`src/rtl/spatz_bank_req_adapter_if.sv`:
```
// Bundle for the upstream request/response streams and the downstream
// SRAM bank port of spatz_bank_req_adapter.
//
// Handshake semantics: a request transfers in a cycle where req_valid_i and
// req_ready_o are both high; a response transfers in a cycle where
// rsp_valid_o and rsp_ready_i are both high. While valid is high and ready is
// low, the producer holds valid and the payload stable. The bank port has no
// ready of its own: bank_gnt_i is a same-cycle grant for bank_req_o, and read
// data comes back a fixed number of cycles after the grant with no stall.
interface spatz_bank_req_adapter_if #(
    parameter int unsigned DataWidth = 32,
    parameter int unsigned ByteWidth = 8,
    parameter int unsigned AddrWidth = 10
);
    localparam int unsigned BeWidth = DataWidth / ByteWidth;

    // Upstream request stream
    logic                 req_valid_i;
    logic                 req_ready_o;
    logic                 req_we_i;
    logic [AddrWidth-1:0] req_addr_i;
    logic [DataWidth-1:0] req_wdata_i;
    logic [BeWidth-1:0]   req_be_i;
    // Upstream response stream
    logic                 rsp_valid_o;
    logic                 rsp_ready_i;
    logic [DataWidth-1:0] rsp_rdata_o;
    // Bank port
    logic                 bank_req_o;
    logic                 bank_we_o;
    logic [AddrWidth-1:0] bank_addr_o;
    logic [DataWidth-1:0] bank_wdata_o;
    logic [BeWidth-1:0]   bank_be_o;
    logic                 bank_gnt_i;
    logic [DataWidth-1:0] bank_rdata_i;
    // Status
    logic                 idle_o;

    // Adapter side
    modport slave (
        input  req_valid_i, req_we_i, req_addr_i, req_wdata_i, req_be_i,
        output req_ready_o,
        output rsp_valid_o, rsp_rdata_o,
        input  rsp_ready_i,
        output bank_req_o, bank_we_o, bank_addr_o, bank_wdata_o, bank_be_o,
        input  bank_gnt_i, bank_rdata_i,
        output idle_o
    );

    // Initiator / bank environment side
    modport master (
        output req_valid_i, req_we_i, req_addr_i, req_wdata_i, req_be_i,
        input  req_ready_o,
        input  rsp_valid_o, rsp_rdata_o,
        output rsp_ready_i,
        input  bank_req_o, bank_we_o, bank_addr_o, bank_wdata_o, bank_be_o,
        output bank_gnt_i, bank_rdata_i,
        input  idle_o
    );
endinterface

```
`src/rtl/spatz_bank_req_adapter.sv`:
```
// Initiator-side adapter for one cache-side SRAM bank port. Requests pass
// straight through to the bank; reads are tracked in a Latency-deep valid
// shift register, captured at their fixed return slot into an in-order
// response FIFO, and throttled by credits so the FIFO can never overflow.
module spatz_bank_req_adapter #(
    parameter int unsigned DataWidth = 32,
    parameter int unsigned ByteWidth = 8,
    parameter int unsigned AddrWidth = 10,
    parameter int unsigned Latency   = 1,
    parameter int unsigned RspDepth  = 2
) (
    input logic                    clk_i,
    input logic                    rst_i,
    spatz_bank_req_adapter_if.slave bus
);
    localparam int unsigned BeWidth  = DataWidth / ByteWidth;
    localparam int unsigned CntWidth = $clog2(RspDepth + 1);
    localparam int unsigned PtrWidth = (RspDepth > 1) ? $clog2(RspDepth) : 1;

    localparam logic [CntWidth-1:0] DepthC  = CntWidth'(RspDepth);
    localparam logic [PtrWidth-1:0] LastPtr = PtrWidth'(RspDepth - 1);

    // Credits: reads in flight plus entries held in the FIFO
    logic [CntWidth-1:0]  cnt_q, cnt_d;
    // FIFO occupancy and pointers
    logic [CntWidth-1:0]  fcnt_q, fcnt_d;
    logic [PtrWidth-1:0]  wptr_q, wptr_d;
    logic [PtrWidth-1:0]  rptr_q, rptr_d;
    // One bit per pipeline stage of the bank read latency
    logic [Latency-1:0]   inflight_q, inflight_d;
    logic [DataWidth-1:0] mem_q [RspDepth];

    logic                 rsp_valid;
    logic                 rsp_hs;
    logic                 credit_ok;
    logic                 bank_req;
    logic                 read_acc;
    logic                 push;
    logic                 pop;
    logic [AddrWidth-1:0] addr_w;
    logic [BeWidth-1:0]   be_w;

    // Request path: writes need only the grant, reads also need a credit.
    // A response popped this cycle frees its credit for a read this cycle.
    assign rsp_valid = (fcnt_q != '0);
    assign rsp_hs    = rsp_valid & bus.rsp_ready_i;
    assign credit_ok = (cnt_q < DepthC) | rsp_hs;
    assign bank_req  = ~rst_i & bus.req_valid_i & (bus.req_we_i | credit_ok);
    assign read_acc  = bank_req & bus.bank_gnt_i & ~bus.req_we_i;
    assign push      = inflight_q[Latency-1];
    assign pop       = rsp_hs;

    assign addr_w           = bus.req_addr_i;
    assign be_w             = bus.req_be_i;
    assign bus.bank_req_o   = bank_req;
    assign bus.bank_we_o    = bus.req_we_i;
    assign bus.bank_addr_o  = addr_w;
    assign bus.bank_wdata_o = bus.req_wdata_i;
    assign bus.bank_be_o    = be_w;
    assign bus.req_ready_o  = bank_req & bus.bank_gnt_i;
    assign bus.rsp_valid_o  = rsp_valid;
    assign bus.rsp_rdata_o  = mem_q[rptr_q];
    assign bus.idle_o       = (cnt_q == '0);

    // Next-state for credits, FIFO bookkeeping and the in-flight shift register
    always_comb begin
        cnt_d      = cnt_q;
        fcnt_d     = fcnt_q;
        wptr_d     = wptr_q;
        rptr_d     = rptr_q;
        inflight_d = '0;

        inflight_d[0] = read_acc;
        for (int i = 1; i < int'(Latency); i++) begin
            inflight_d[i] = inflight_q[i-1];
        end

        case ({read_acc, rsp_hs})
            2'b10:   cnt_d = cnt_q + CntWidth'(1);
            2'b01:   cnt_d = cnt_q - CntWidth'(1);
            default: cnt_d = cnt_q;
        endcase

        case ({push, pop})
            2'b10:   fcnt_d = fcnt_q + CntWidth'(1);
            2'b01:   fcnt_d = fcnt_q - CntWidth'(1);
            default: fcnt_d = fcnt_q;
        endcase

        if (push) wptr_d = (wptr_q == LastPtr) ? '0 : wptr_q + PtrWidth'(1);
        if (pop)  rptr_d = (rptr_q == LastPtr) ? '0 : rptr_q + PtrWidth'(1);
    end

    // State registers; reset discards every read still in flight
    always_ff @(posedge clk_i or posedge rst_i) begin
        if (rst_i) begin
            cnt_q      <= '0;
            fcnt_q     <= '0;
            wptr_q     <= '0;
            rptr_q     <= '0;
            inflight_q <= '0;
            for (int i = 0; i < int'(RspDepth); i++) begin
                mem_q[i] <= '0;
            end
        end else begin
            cnt_q      <= cnt_d;
            fcnt_q     <= fcnt_d;
            wptr_q     <= wptr_d;
            rptr_q     <= rptr_d;
            inflight_q <= inflight_d;
            if (push) mem_q[wptr_q] <= bus.bank_rdata_i;
        end
    end

    // Credits guarantee a free slot for every returning read
    a_no_overflow : assert property (@(posedge clk_i) disable iff (rst_i)
        !(push && (fcnt_q == DepthC)));
    a_cnt_bound : assert property (@(posedge clk_i) disable iff (rst_i)
        cnt_q <= DepthC);

endmodule

```
`src/flat_wrapper.sv`:
```
// flat-port wrapper written by rule: the top's interface ports become plain ports
module spatz_bank_req_adapter_flat 
#(
    parameter int unsigned DataWidth = 32,
    parameter int unsigned ByteWidth = 8,
    parameter int unsigned AddrWidth = 10,
    parameter int unsigned Latency   = 1,
    parameter int unsigned RspDepth  = 2
)
  (clk_i, rst_i, bus_req_valid_i, bus_req_we_i, bus_req_addr_i, bus_req_wdata_i, bus_req_be_i, bus_req_ready_o, bus_rsp_valid_o, bus_rsp_rdata_o, bus_rsp_ready_i, bus_bank_req_o, bus_bank_we_o, bus_bank_addr_o, bus_bank_wdata_o, bus_bank_be_o, bus_bank_gnt_i, bus_bank_rdata_i, bus_idle_o);
  spatz_bank_req_adapter_if #(.DataWidth(DataWidth), .ByteWidth(ByteWidth), .AddrWidth(AddrWidth)) bus_i ();
  input logic clk_i;
  input logic rst_i;
  input wire logic [$bits(bus_i.req_valid_i)-1:0] bus_req_valid_i;
  input wire logic [$bits(bus_i.req_we_i)-1:0] bus_req_we_i;
  input wire logic [$bits(bus_i.req_addr_i)-1:0] bus_req_addr_i;
  input wire logic [$bits(bus_i.req_wdata_i)-1:0] bus_req_wdata_i;
  input wire logic [$bits(bus_i.req_be_i)-1:0] bus_req_be_i;
  output wire logic [$bits(bus_i.req_ready_o)-1:0] bus_req_ready_o;
  output wire logic [$bits(bus_i.rsp_valid_o)-1:0] bus_rsp_valid_o;
  output wire logic [$bits(bus_i.rsp_rdata_o)-1:0] bus_rsp_rdata_o;
  input wire logic [$bits(bus_i.rsp_ready_i)-1:0] bus_rsp_ready_i;
  output wire logic [$bits(bus_i.bank_req_o)-1:0] bus_bank_req_o;
  output wire logic [$bits(bus_i.bank_we_o)-1:0] bus_bank_we_o;
  output wire logic [$bits(bus_i.bank_addr_o)-1:0] bus_bank_addr_o;
  output wire logic [$bits(bus_i.bank_wdata_o)-1:0] bus_bank_wdata_o;
  output wire logic [$bits(bus_i.bank_be_o)-1:0] bus_bank_be_o;
  input wire logic [$bits(bus_i.bank_gnt_i)-1:0] bus_bank_gnt_i;
  input wire logic [$bits(bus_i.bank_rdata_i)-1:0] bus_bank_rdata_i;
  output wire logic [$bits(bus_i.idle_o)-1:0] bus_idle_o;
  assign bus_i.req_valid_i = bus_req_valid_i;
  assign bus_i.req_we_i = bus_req_we_i;
  assign bus_i.req_addr_i = bus_req_addr_i;
  assign bus_i.req_wdata_i = bus_req_wdata_i;
  assign bus_i.req_be_i = bus_req_be_i;
  assign bus_req_ready_o = bus_i.req_ready_o;
  assign bus_rsp_valid_o = bus_i.rsp_valid_o;
  assign bus_rsp_rdata_o = bus_i.rsp_rdata_o;
  assign bus_i.rsp_ready_i = bus_rsp_ready_i;
  assign bus_bank_req_o = bus_i.bank_req_o;
  assign bus_bank_we_o = bus_i.bank_we_o;
  assign bus_bank_addr_o = bus_i.bank_addr_o;
  assign bus_bank_wdata_o = bus_i.bank_wdata_o;
  assign bus_bank_be_o = bus_i.bank_be_o;
  assign bus_i.bank_gnt_i = bus_bank_gnt_i;
  assign bus_i.bank_rdata_i = bus_bank_rdata_i;
  assign bus_idle_o = bus_i.idle_o;
  spatz_bank_req_adapter #(.DataWidth(DataWidth), .ByteWidth(ByteWidth), .AddrWidth(AddrWidth), .Latency(Latency), .RspDepth(RspDepth)) u_core (.clk_i(clk_i), .rst_i(rst_i), .bus(bus_i));
endmodule
```
`config.mk`:
```
export PLATFORM = ihp-sg13g2
export DESIGN_NAME = spatz_bank_req_adapter_flat
export DESIGN_NICKNAME = d
export VERILOG_FILES = /design/src/rtl/spatz_bank_req_adapter_if.sv /design/src/rtl/spatz_bank_req_adapter.sv /design/src/flat_wrapper.sv
export SDC_FILE = /design/constraint.sdc
export NUM_CORES = 1
export LEC_CHECK = 0
export ABC_AREA = 1
export BUFFER_PORTS_ARGS = -buffer_cell sg13g2_buf_4
export CORE_MARGIN = 24
export CORE_UTILIZATION = 48
export DETAILED_ROUTE_END_ITERATION = 8
export PLACE_DENSITY = 0.86
export SLEW_MARGIN = 20
export SYNTH_ARGS = -nofsm -noshare
export SYNTH_HDL_FRONTEND = slang
export SYNTH_SLANG_ARGS = --single-unit
```
`constraint.sdc`:
```
create_clock -name clk_i -period 1.97 [get_ports clk_i]
set_input_delay 0.0985 -clock clk_i [delete_from_list [all_inputs] [get_ports clk_i]]
set_output_delay 0.0985 -clock clk_i [all_outputs]
set_load 0.01 [all_outputs]
```
==> impl_metrics.toml, run 1 <==
[worst_setup_path]
r2r-start = "u_core.inflight_q"
setup.worst_path.class = "reg2out"
max_stage_delay_ns = 0.31
crit_required_ns = 1.87
start_kind = "flip-flop"
path_buf_inv = 3
crit_chain = "buf_2, buf_1, mux2_1, buf_4"
ff2ff_path_depth = 6
crit_family = "buffers and inverters"
worst_ep_arrival_time_ns = 1.40
crit_cells = 4
crit_fanout = 8
startpoint = "u_core.rptr_q"
slowest_stage = "dfrbpq_1"
end_kind = "primary output"

[die]
die_h_um = 161
die_area_um2 = 25900
tap_cells = 0
start_util_pct = 49.4
ioPinCount = 167
die_w_um = 161
rows = 29
core_um2 = 12400

[power]
max-vdd-ir-drop_mv = 9.87
switchingPower_uw = 1460
seqPwrFrac_pct = 52.3
p_sw_share_pct = 23.9
pwr-share-comb_pct = 31.1
p_int_uw = 4650
p_clk_share_pct = 16.6
total_power_uw = 6110
powerDensity_nw_per_um2 = 768
leakagePower_uw = 0.343

[placed_design]
gp_congestion = 0.525
dpl.hpwl_um = 9540
portBuffers = 74

[layout]
fill_cells = 617
area_growth_pct = 30.2
final_net_count = 547
antennaDiodeCount = 0
multi_input_area_um2 = 1920
drive_gt1_share_pct = 21.1
regArea_um2 = 3480

[grt]
antenna_found_initial = 0
overflow = 0
gr-usage-all-layers_pct = 6.74
grt_pass1_vias = 2861
grt_max_degree = 17
grt_first_pass_wirelength_um = 19500

[worst_hold_path]
worstHoldStart = "bus_req_we_i"
holdPathStages = 4
hp-class = "in2reg"

[synth]
yosysTopAreaCell = "dfrbpq_1"
ys_types = 19
ys_ff_latch = 71
syn_area_um2 = 6110
ys.warnings.count = 1
avgSynthCellArea_um2 = 16.6
post-synth-top-area-fraction_pct = 56.9
synth.area.top_cells = "dfrbpq_1, mux2_1, o21ai_1"
synthCells = 367
yosysSeqAreaShare_pct = 56.9
syn_nets = 451

[drt]
wl_metal3_um = 5340
wirelength_um = 12500
drt_iter0_markers = 149
metal4_length_um = 220
final_antenna_net_count = 0
viasPerCell = 5.71
vias = 2682
drc = 0
firstDrtPassIters = 4
wl_metal2_um = 6900
top_layer = "Metal4"
wl_per_cell_um = 26.5

[timing]
hold_viol = 0
rsz0062_at_grt = "no"
max_freq_ghz = 0.668
layout_min_cycle_time_ns = 1.50
max-slew-margin-rel_pct = 90.8
worstMarginPinSlew_ns = 0.231
maxSlewViolCount = 0
fin_tns_setup_ns = 0
fin_skew_ns = 0.00404
drv_fanout = 1
finalSetupViolations = 0
finalCritPeriodShare_pct = 76.0

[clock_network]
tritoncts = "built"
cts_made_buffers = 17
cts.sinks = 71
clockRootBuffer = "buf_4"
clkLatencyLatePin_ns = 0.33
clkTransAtPathRegs_ns = 0.03
cts-htree-levels = 4
clockBufferDepth = 2

[outcome]
violations = "fanout limit"
status = "finished with violations"

[run]
max_cap_violations = 0
[cell type report]
| cell class | instances | area share (%) |
|---|---|---|
| clock buffers | 17 | 4.93 |
| clock inverters | 9 | 0.616 |
| repair buffers | 142 | 23.6 |
| inverters | 41 | 2.96 |
| multi-input cells | 190 | 24.2 |
| flip-flops and latches | 71 | 43.7 |
[routing by layer]
layer,track usage [%],vias to the layer above
Metal1,-,1382
Metal2,17.4,1253
Metal3,10.2,47
Metal4,0.192,0
Metal5,0,-
[final timing paths]
check	slack, ns	endpoint
max	0.47	bus_rsp_rdata_o[22]
min	0.02	u_core.inflight_q
max in group asynchronous	1.32	u_core.mem_q[48]
max reg2reg	0.87	u_core.mem_q[24]
min reg2reg	0.29	u_core.wptr_q
min in group asynchronous	0.12	u_core.cnt_q[1]
[power by group through the flow]
stage               logic [µW]  registers, µW  clock network (µW)
finish                    1900           3190                1020
global route              2100           3250                1100
CTS                       1920           3190                1040
detailed placement        1870           3210                   0
global placement          1810           3180                   0
floorplan                 1040           3110                   0
[layout by cell type (no fill, tap or decap), types with 2 or more instances in the layout]
cell           instances
xnor2_1                4
buf_4                 75
nand2_1               71
inv_4                  2
nand2_2                4
dlygate4sd3_1         34
xor2_1                 2
nand3_1                3
o21ai_1               64
nor2_1                 2
and2_1                 2
inv_1                 47
buf_8                 16
dfrbpq_1              71
a21oi_1                2
mux2_1                32
buf_1                 33
[cells by family after synthesis]
group / count (synthesis) / synth area share, %
AOI/OAI and AO/OA: 66 / 9.80
xor gates and xnor gates: 6 / 1.43
buffers and inverters: 106 / 11.6
DFF: 71 / 56.9
muxes: 32 / 9.50
and+or+nand+nor: 86 / 10.8
[metrics by stage]
| step | instances | instance area (µm²) | worst slack (ns) | hold slack [ns] | util (%) |
|---|---|---|---|---|---|
| after global routing | 470 | 7960 | 0.350 | 0.0127 | 64.3 |
| after CTS | 470 | 7960 | 0.453 | 0.0123 | 64.3 |
| after floorplan | 367 | 6110 | 0.426 | 0.223 | - |
| after global placement | 410 | 6960 | 0.871 | 0.197 | 56.3 |
| final | 470 | 7960 | 0.474 | 0.0246 | 64.3 |
| after detailed placement | 410 | 6960 | 0.818 | 0.197 | 56.3 |
[worst register-to-register path, stage delays in order (launching register included)]
cell      delay (ns)
dfrbpq_1        0.20
nand2_1         0.12
buf_1           0.18
buf_1           0.15
buf_1           0.18
nand2_1         0.09
o21ai_1         0.05
[registers in the layout, indices dropped and copies added, names as in the netlist]
signal	cells
u_core.fcnt_q	2
u_core.cnt_q	2
u_core.rptr_q	1
u_core.inflight_q	1
u_core.wptr_q	1
u_core.mem_q	64
[synth_stat cells]
| master | number |
|---|---|
| xor2_1 | 2 |
| o21ai_1 | 64 |
| inv_4 | 2 |
| mux2_1 | 32 |
| nand3_1 | 3 |
| nand2b_1 | 1 |
| inv_1 | 38 |
| xnor2_1 | 4 |
| inv_2 | 1 |
| nor2_1 | 2 |
| dfrbpq_1 | 71 |
| a21oi_1 | 2 |
| nor3_1 | 1 |
| nand2_1 | 71 |
| nand2_2 | 4 |
| nand4_1 | 1 |
| nor2b_1 | 1 |
| and2_1 | 2 |
| buf_1 | 65 |
[timing repair]
item / CTS / global route
hold buffers: 34 / 0
endpoints found under the hold margin: 66 / 0
setup buffers: 0 / 0
resized for setup: 0 / 0
(Power assumes the default switching activity.)
==> run 2: changes to the inputs <==
Clock period 1.97 ns to 1.4 ns, I/O delays scaled along.
==> impl_metrics.toml, run 2 (same netlist as run 1, synthesis figures left out) <==
[outcome]
status = "finished with violations"
violations = "fanout limit"

[timing]
fin_tns_setup_ns = 0
maxSlewViolCount = 0
finalSetupViolations = 0
max_freq_ghz = 0.794
max-slew-margin-rel_pct = 89.8
rsz0062_at_grt = "no"
finalCritPeriodShare_pct = 89.9
layout_min_cycle_time_ns = 1.26
hold_viol = 0
drv_fanout = 1
fin_skew_ns = 0.00547
worstMarginPinSlew_ns = 0.256

[drt]
metal4_length_um = 200
wl_metal2_um = 6970
wl_per_cell_um = 26.0
drc = 0
viasPerCell = 5.58
final_antenna_net_count = 0
wirelength_um = 12400
vias = 2663
firstDrtPassIters = 4
drt_iter0_markers = 126
wl_metal3_um = 5250

[grt]
grt_pass1_vias = 2834
grt_first_pass_wirelength_um = 19300
antenna_found_initial = 0
overflow = 0
grt_max_degree = 17
gr-usage-all-layers_pct = 6.67

[clock_network]
cts.sinks = 71
cts_made_buffers = 17
cts-htree-levels = 4
clockRootBuffer = "buf_4"
tritoncts = "built"
clockBufferDepth = 2
clkLatencyLatePin_ns = 0.33
clkTransAtPathRegs_ns = 0.03
post_cts_resized = 0

[power]
leakagePower_uw = 0.340
pwr-share-comb_pct = 31.6
p_sw_share_pct = 23.9
switchingPower_uw = 2060
p_int_uw = 6560
max-vdd-ir-drop_mv = 10.9
seqPwrFrac_pct = 52.0
p_clk_share_pct = 16.4
powerDensity_nw_per_um2 = 1070

[layout]
stdcell_count = 477
area_growth_pct = 31.5
regMostFlops = "u_core.mem_q"
layout_commonest_cell = "buf_4"
reg_top3 = "u_core.mem_q: 64 flops, u_core.cnt_q: 2 flops, u_core.fcnt_q: 2 flops"
fill_cells = 595
antennaDiodeCount = 0
layout_common_cells = "buf_4, nand2_1, dfrbpq_1, o21ai_1, inv_1"
largest_reg_flops = 64
drive_gt1_share_pct = 21.4
final_net_count = 554

[placed_design]
portBuffers = 74
post-place-cells = 415
dpl.hpwl_um = 9320
gp_congestion = 0.532

[die]
tap_cells = 0
core_um2 = 12400
ioPinCount = 167
rows = 29
start_util_pct = 49.4
die_h_um = 161
die_area_um2 = 25900
die_w_um = 161

[worst_hold_path]
holdPathStages = 0
hp-class = "in2out"
worstHoldStart = "bus_req_wdata_i[8]"
hold_end = "bus_bank_wdata_o[8]"

[worst_setup_path]
max_stage_delay_ns = 0.27
setup.worst_path.class = "reg2out"
r2r-start = "u_core.fcnt_q[1]"
path_buf_inv = 2
start_kind = "flip-flop"
rr_endpoint = "u_core.inflight_q"
rrSetupSlack_ns = 0.24
slowest_stage = "dfrbpq_1"
end_kind = "primary output"
crit_required_ns = 1.33
crit_family = "buffers and inverters"
crit_fanout = 8
crit_chain = "buf_1, mux2_1, buf_4"
worst_ep_arrival_time_ns = 1.19
ff2ff_path_depth = 7
crit_cells = 3

[run]
max_cap_violations = 0
-- run 2: cell count changes in the layout (fill, tap and decap cells not counted), sizes merged --
cell,change
dlygate4sd3,+2
buf,+5
-- run 2: worst max-delay path by stage --
stage | end | start | slack, ns
2_1_floorplan | u_core.cnt_q[0] | u_core.fcnt_q[0] | 0.47
3_3_place_gp | u_core.cnt_q[1] | u_core.fcnt_q[1] | 0.44
3_5_place_dp | u_core.cnt_q[1] | u_core.fcnt_q[1] | 0.37
4_1_cts | bus_rsp_rdata_o[21] | u_core.rptr_q | 0.11
5_1_grt | bus_rsp_rdata_o[23] | u_core.rptr_q | 0.02
6_report | bus_rsp_rdata_o[21] | u_core.rptr_q | 0.14
-- run 2: per-layer routing --
metal | share of wire [%] | global-route usage (%)
Metal5 | 0 | 0
Metal4 | 1.6 | 0.313
Metal3 | 42 | 10.1
Metal2 | 56 | 17.1
-- run 2: layout make-up --
type / count / area (µm²) / share of cell area, %
Inverter: 41 / 238 / 2.96
Clock inverter: 9 / 49.0 / 0.610
Sequential cell: 71 / 3480 / 43.3
Clock buffer: 17 / 392 / 4.88
Multi-Input combinational cell: 190 / 1920 / 23.9
Timing Repair Buffer: 149 / 1950 / 24.3
-- run 2: power by group through the flow --
stage / logic (µW) / clock network (µW) / registers (µW)
after floorplan: 1470 / 0 / 4370
after global placement: 2570 / 0 / 4460
after detailed placement: 2660 / 0 / 4500
after CTS: 2740 / 1450 / 4480
after global routing: 3000 / 1530 / 4550
final: 2720 / 1410 / 4480
-- run 2: what timing repair did --
action	CTS	global route
setup buffers	0	0
endpoints found under the hold margin	68	0
hold buffers	36	0
-- run 2: metrics by stage --
step	hold slack (ns)	util (%)	setup WS, ns	instance area (µm²)	total power [µW]
after floorplan	0.194	-	0.466	6110	5840
after global placement	0.140	56.6	0.442	7000	7030
after detailed placement	0.140	56.6	0.371	7000	7150
after CTS	0.140	64.9	0.109	8030	8670
after global routing	0.140	64.9	0.0163	8030	9090
final	0.140	64.9	0.141	8030	8610
-- run 2: worst reg2reg max path, stage delays in order, from the launching register on --
cell and delay (ns):
dfrbpq_1 0.22, inv_4 0.04, nand2_2 0.04, nand2_2 0.10, nand2_2 0.05, nand4_1 0.17, inv_2 0.05, dlygate4sd3_1 0.36
==> run 3: changes to the inputs <==
Settings changed: BUFFER_PORTS_ARGS -buffer_cell sg13g2_buf_4 to -buffer_cell sg13g2_buf_2.
==> impl_metrics.toml, run 3 (same netlist as run 1, synthesis figures left out) <==
[drt]
wl_metal3_um = 5180
viasPerCell = 5.52
drc = 0
drt_iter0_markers = 152
vias = 2635
metal4_length_um = 242
firstDrtPassIters = 4
wirelength_um = 12000
wl_per_cell_um = 25.1
wl_metal2_um = 6560
final_antenna_net_count = 0

[timing]
holdWs_ns = 0.140
drv_fanout = 1
fin_skew_ns = 0.00226
layout_min_cycle_time_ns = 1.27
worstMarginPinSlew_ns = 0.236
finalSetupViolations = 0
rsz0062_at_grt = "no"
max_freq_ghz = 0.790
hold_viol = 0
max-slew-margin-rel_pct = 90.6
fin_tns_setup_ns = 0
finalCritPeriodShare_pct = 90.4
maxSlewViolCount = 0
final.setup.worst_slack_ns = 0.134

[outcome]
violations = "fanout limit"
status = "finished with violations"

[worst_setup_path]
crit_fanout = 8
start_kind = "flip-flop"
worst_ep_arrival_time_ns = 1.20
end_kind = "primary output"
setup.worst_path.class = "reg2out"
crit_required_ns = 1.33

[layout]
largest_reg_flops = 64
fin_util_pct = 62.0
layout_common_cells = "buf_2, nand2_1, dfrbpq_1, o21ai_1, inv_1"
regMostFlops = "u_core.mem_q"
antennaDiodeCount = 0
regArea_um2 = 3480
final_net_count = 554
drive_gt1_share_pct = 22.4
area_growth_pct = 25.4
multi_input_area_um2 = 1920
layout_commonest_cell = "buf_2"
fill_cells = 605
reg_top3 = "u_core.mem_q: 64 flops, u_core.cnt_q: 2 flops, u_core.fcnt_q: 2 flops"

[power]
powerDensity_nw_per_um2 = 1080
total_power_uw = 8260
max-vdd-ir-drop_mv = 11.6
leakagePower_uw = 0.358

[grt]
gr-usage-all-layers_pct = 6.42
grt_pass1_vias = 2886
grt_first_pass_wirelength_um = 18700
antenna_found_initial = 0
overflow = 0
grt_max_degree = 17

[placed_design]
portBuffers = 74
dpl_worst_slack_ns = 0.381
gp_congestion = 0.530
dpl.hpwl_um = 8990

[clock_network]
cts-htree-levels = 4
post_cts_resized = 0
tritoncts = "built"
cts.sinks = 71
clkLatencyLatePin_ns = 0.33
clkTransAtPathRegs_ns = 0.03
cts_made_buffers = 17
clockBufferDepth = 2
clockRootBuffer = "buf_4"

[die]
ioPinCount = 167
die_h_um = 161
start_util_pct = 49.4
rows = 29
tap_cells = 0
die_w_um = 161
core_um2 = 12400
die_area_um2 = 25900

[run]
max_cap_violations = 0

[worst_hold_path]
hp-class = "in2out"
## run 3: what timing repair did
action | 4_1_cts | 5_1_grt
setup buffers | 0 | 0
hold buffers | 36 | 0
hold endpoints to repair | 69 | 0
## run 3: area by class of cell
type / instances / share of cell area [%]
clock buffers: 17 / 5.11
inverters: 41 / 3.10
repair buffers: 149 / 20.6
flip-flops and latches: 71 / 45.4
clock inverters: 9 / 0.639
multi-input cells: 190 / 25.1
## run 3: per-stage QoR
| step | cell area (µm²) | instances |
|---|---|---|
| 2_1_floorplan | 6110 | 367 |
| 3_3_place_gp | 6630 | 415 |
| 3_5_place_dp | 6630 | 415 |
| 4_1_cts | 7660 | 477 |
| 5_1_grt | 7660 | 477 |
| 6_report | 7660 | 477 |
## run 3: metal layers
layer / global-route usage, % / vias up / part of all wire, %
Metal3: 9.81 / 47 / 43
Metal2: 16.4 / 1196 / 55
Metal1: - / 1392 / -
Metal5: 0 / - / 0
Metal4: 0.313 / 0 / 2.0
## run 3: path summary, 6_finish.rpt
check	to	startpoint	slack, ns	depth (start not counted)
max reg2reg	u_core.inflight_q	u_core.fcnt_q[0]	0.24	7
min reg2reg	u_core.mem_q[46]	u_core.mem_q[46]	0.29	2
min	bus_bank_wdata_o[8]	bus_req_wdata_i[8]	0.14	0
max	bus_rsp_rdata_o[10]	u_core.rptr_q	0.13	3
max in group asynchronous	u_core.mem_q[43]	rst_i	0.60	5
min in group asynchronous	u_core.fcnt_q[1]	rst_i	0.35	3
## run 3: power breakdown
group | internal, µW | switching [µW]
Combinational | 1270 | 1080
Clock | 880 | 559
Sequential | 4110 | 367
## run 3: worst max-delay path: stages (launching register included)
cell	delay, ns
dfrbpq_1	0.27
buf_1	0.26
mux2_1	0.23
buf_2	0.10
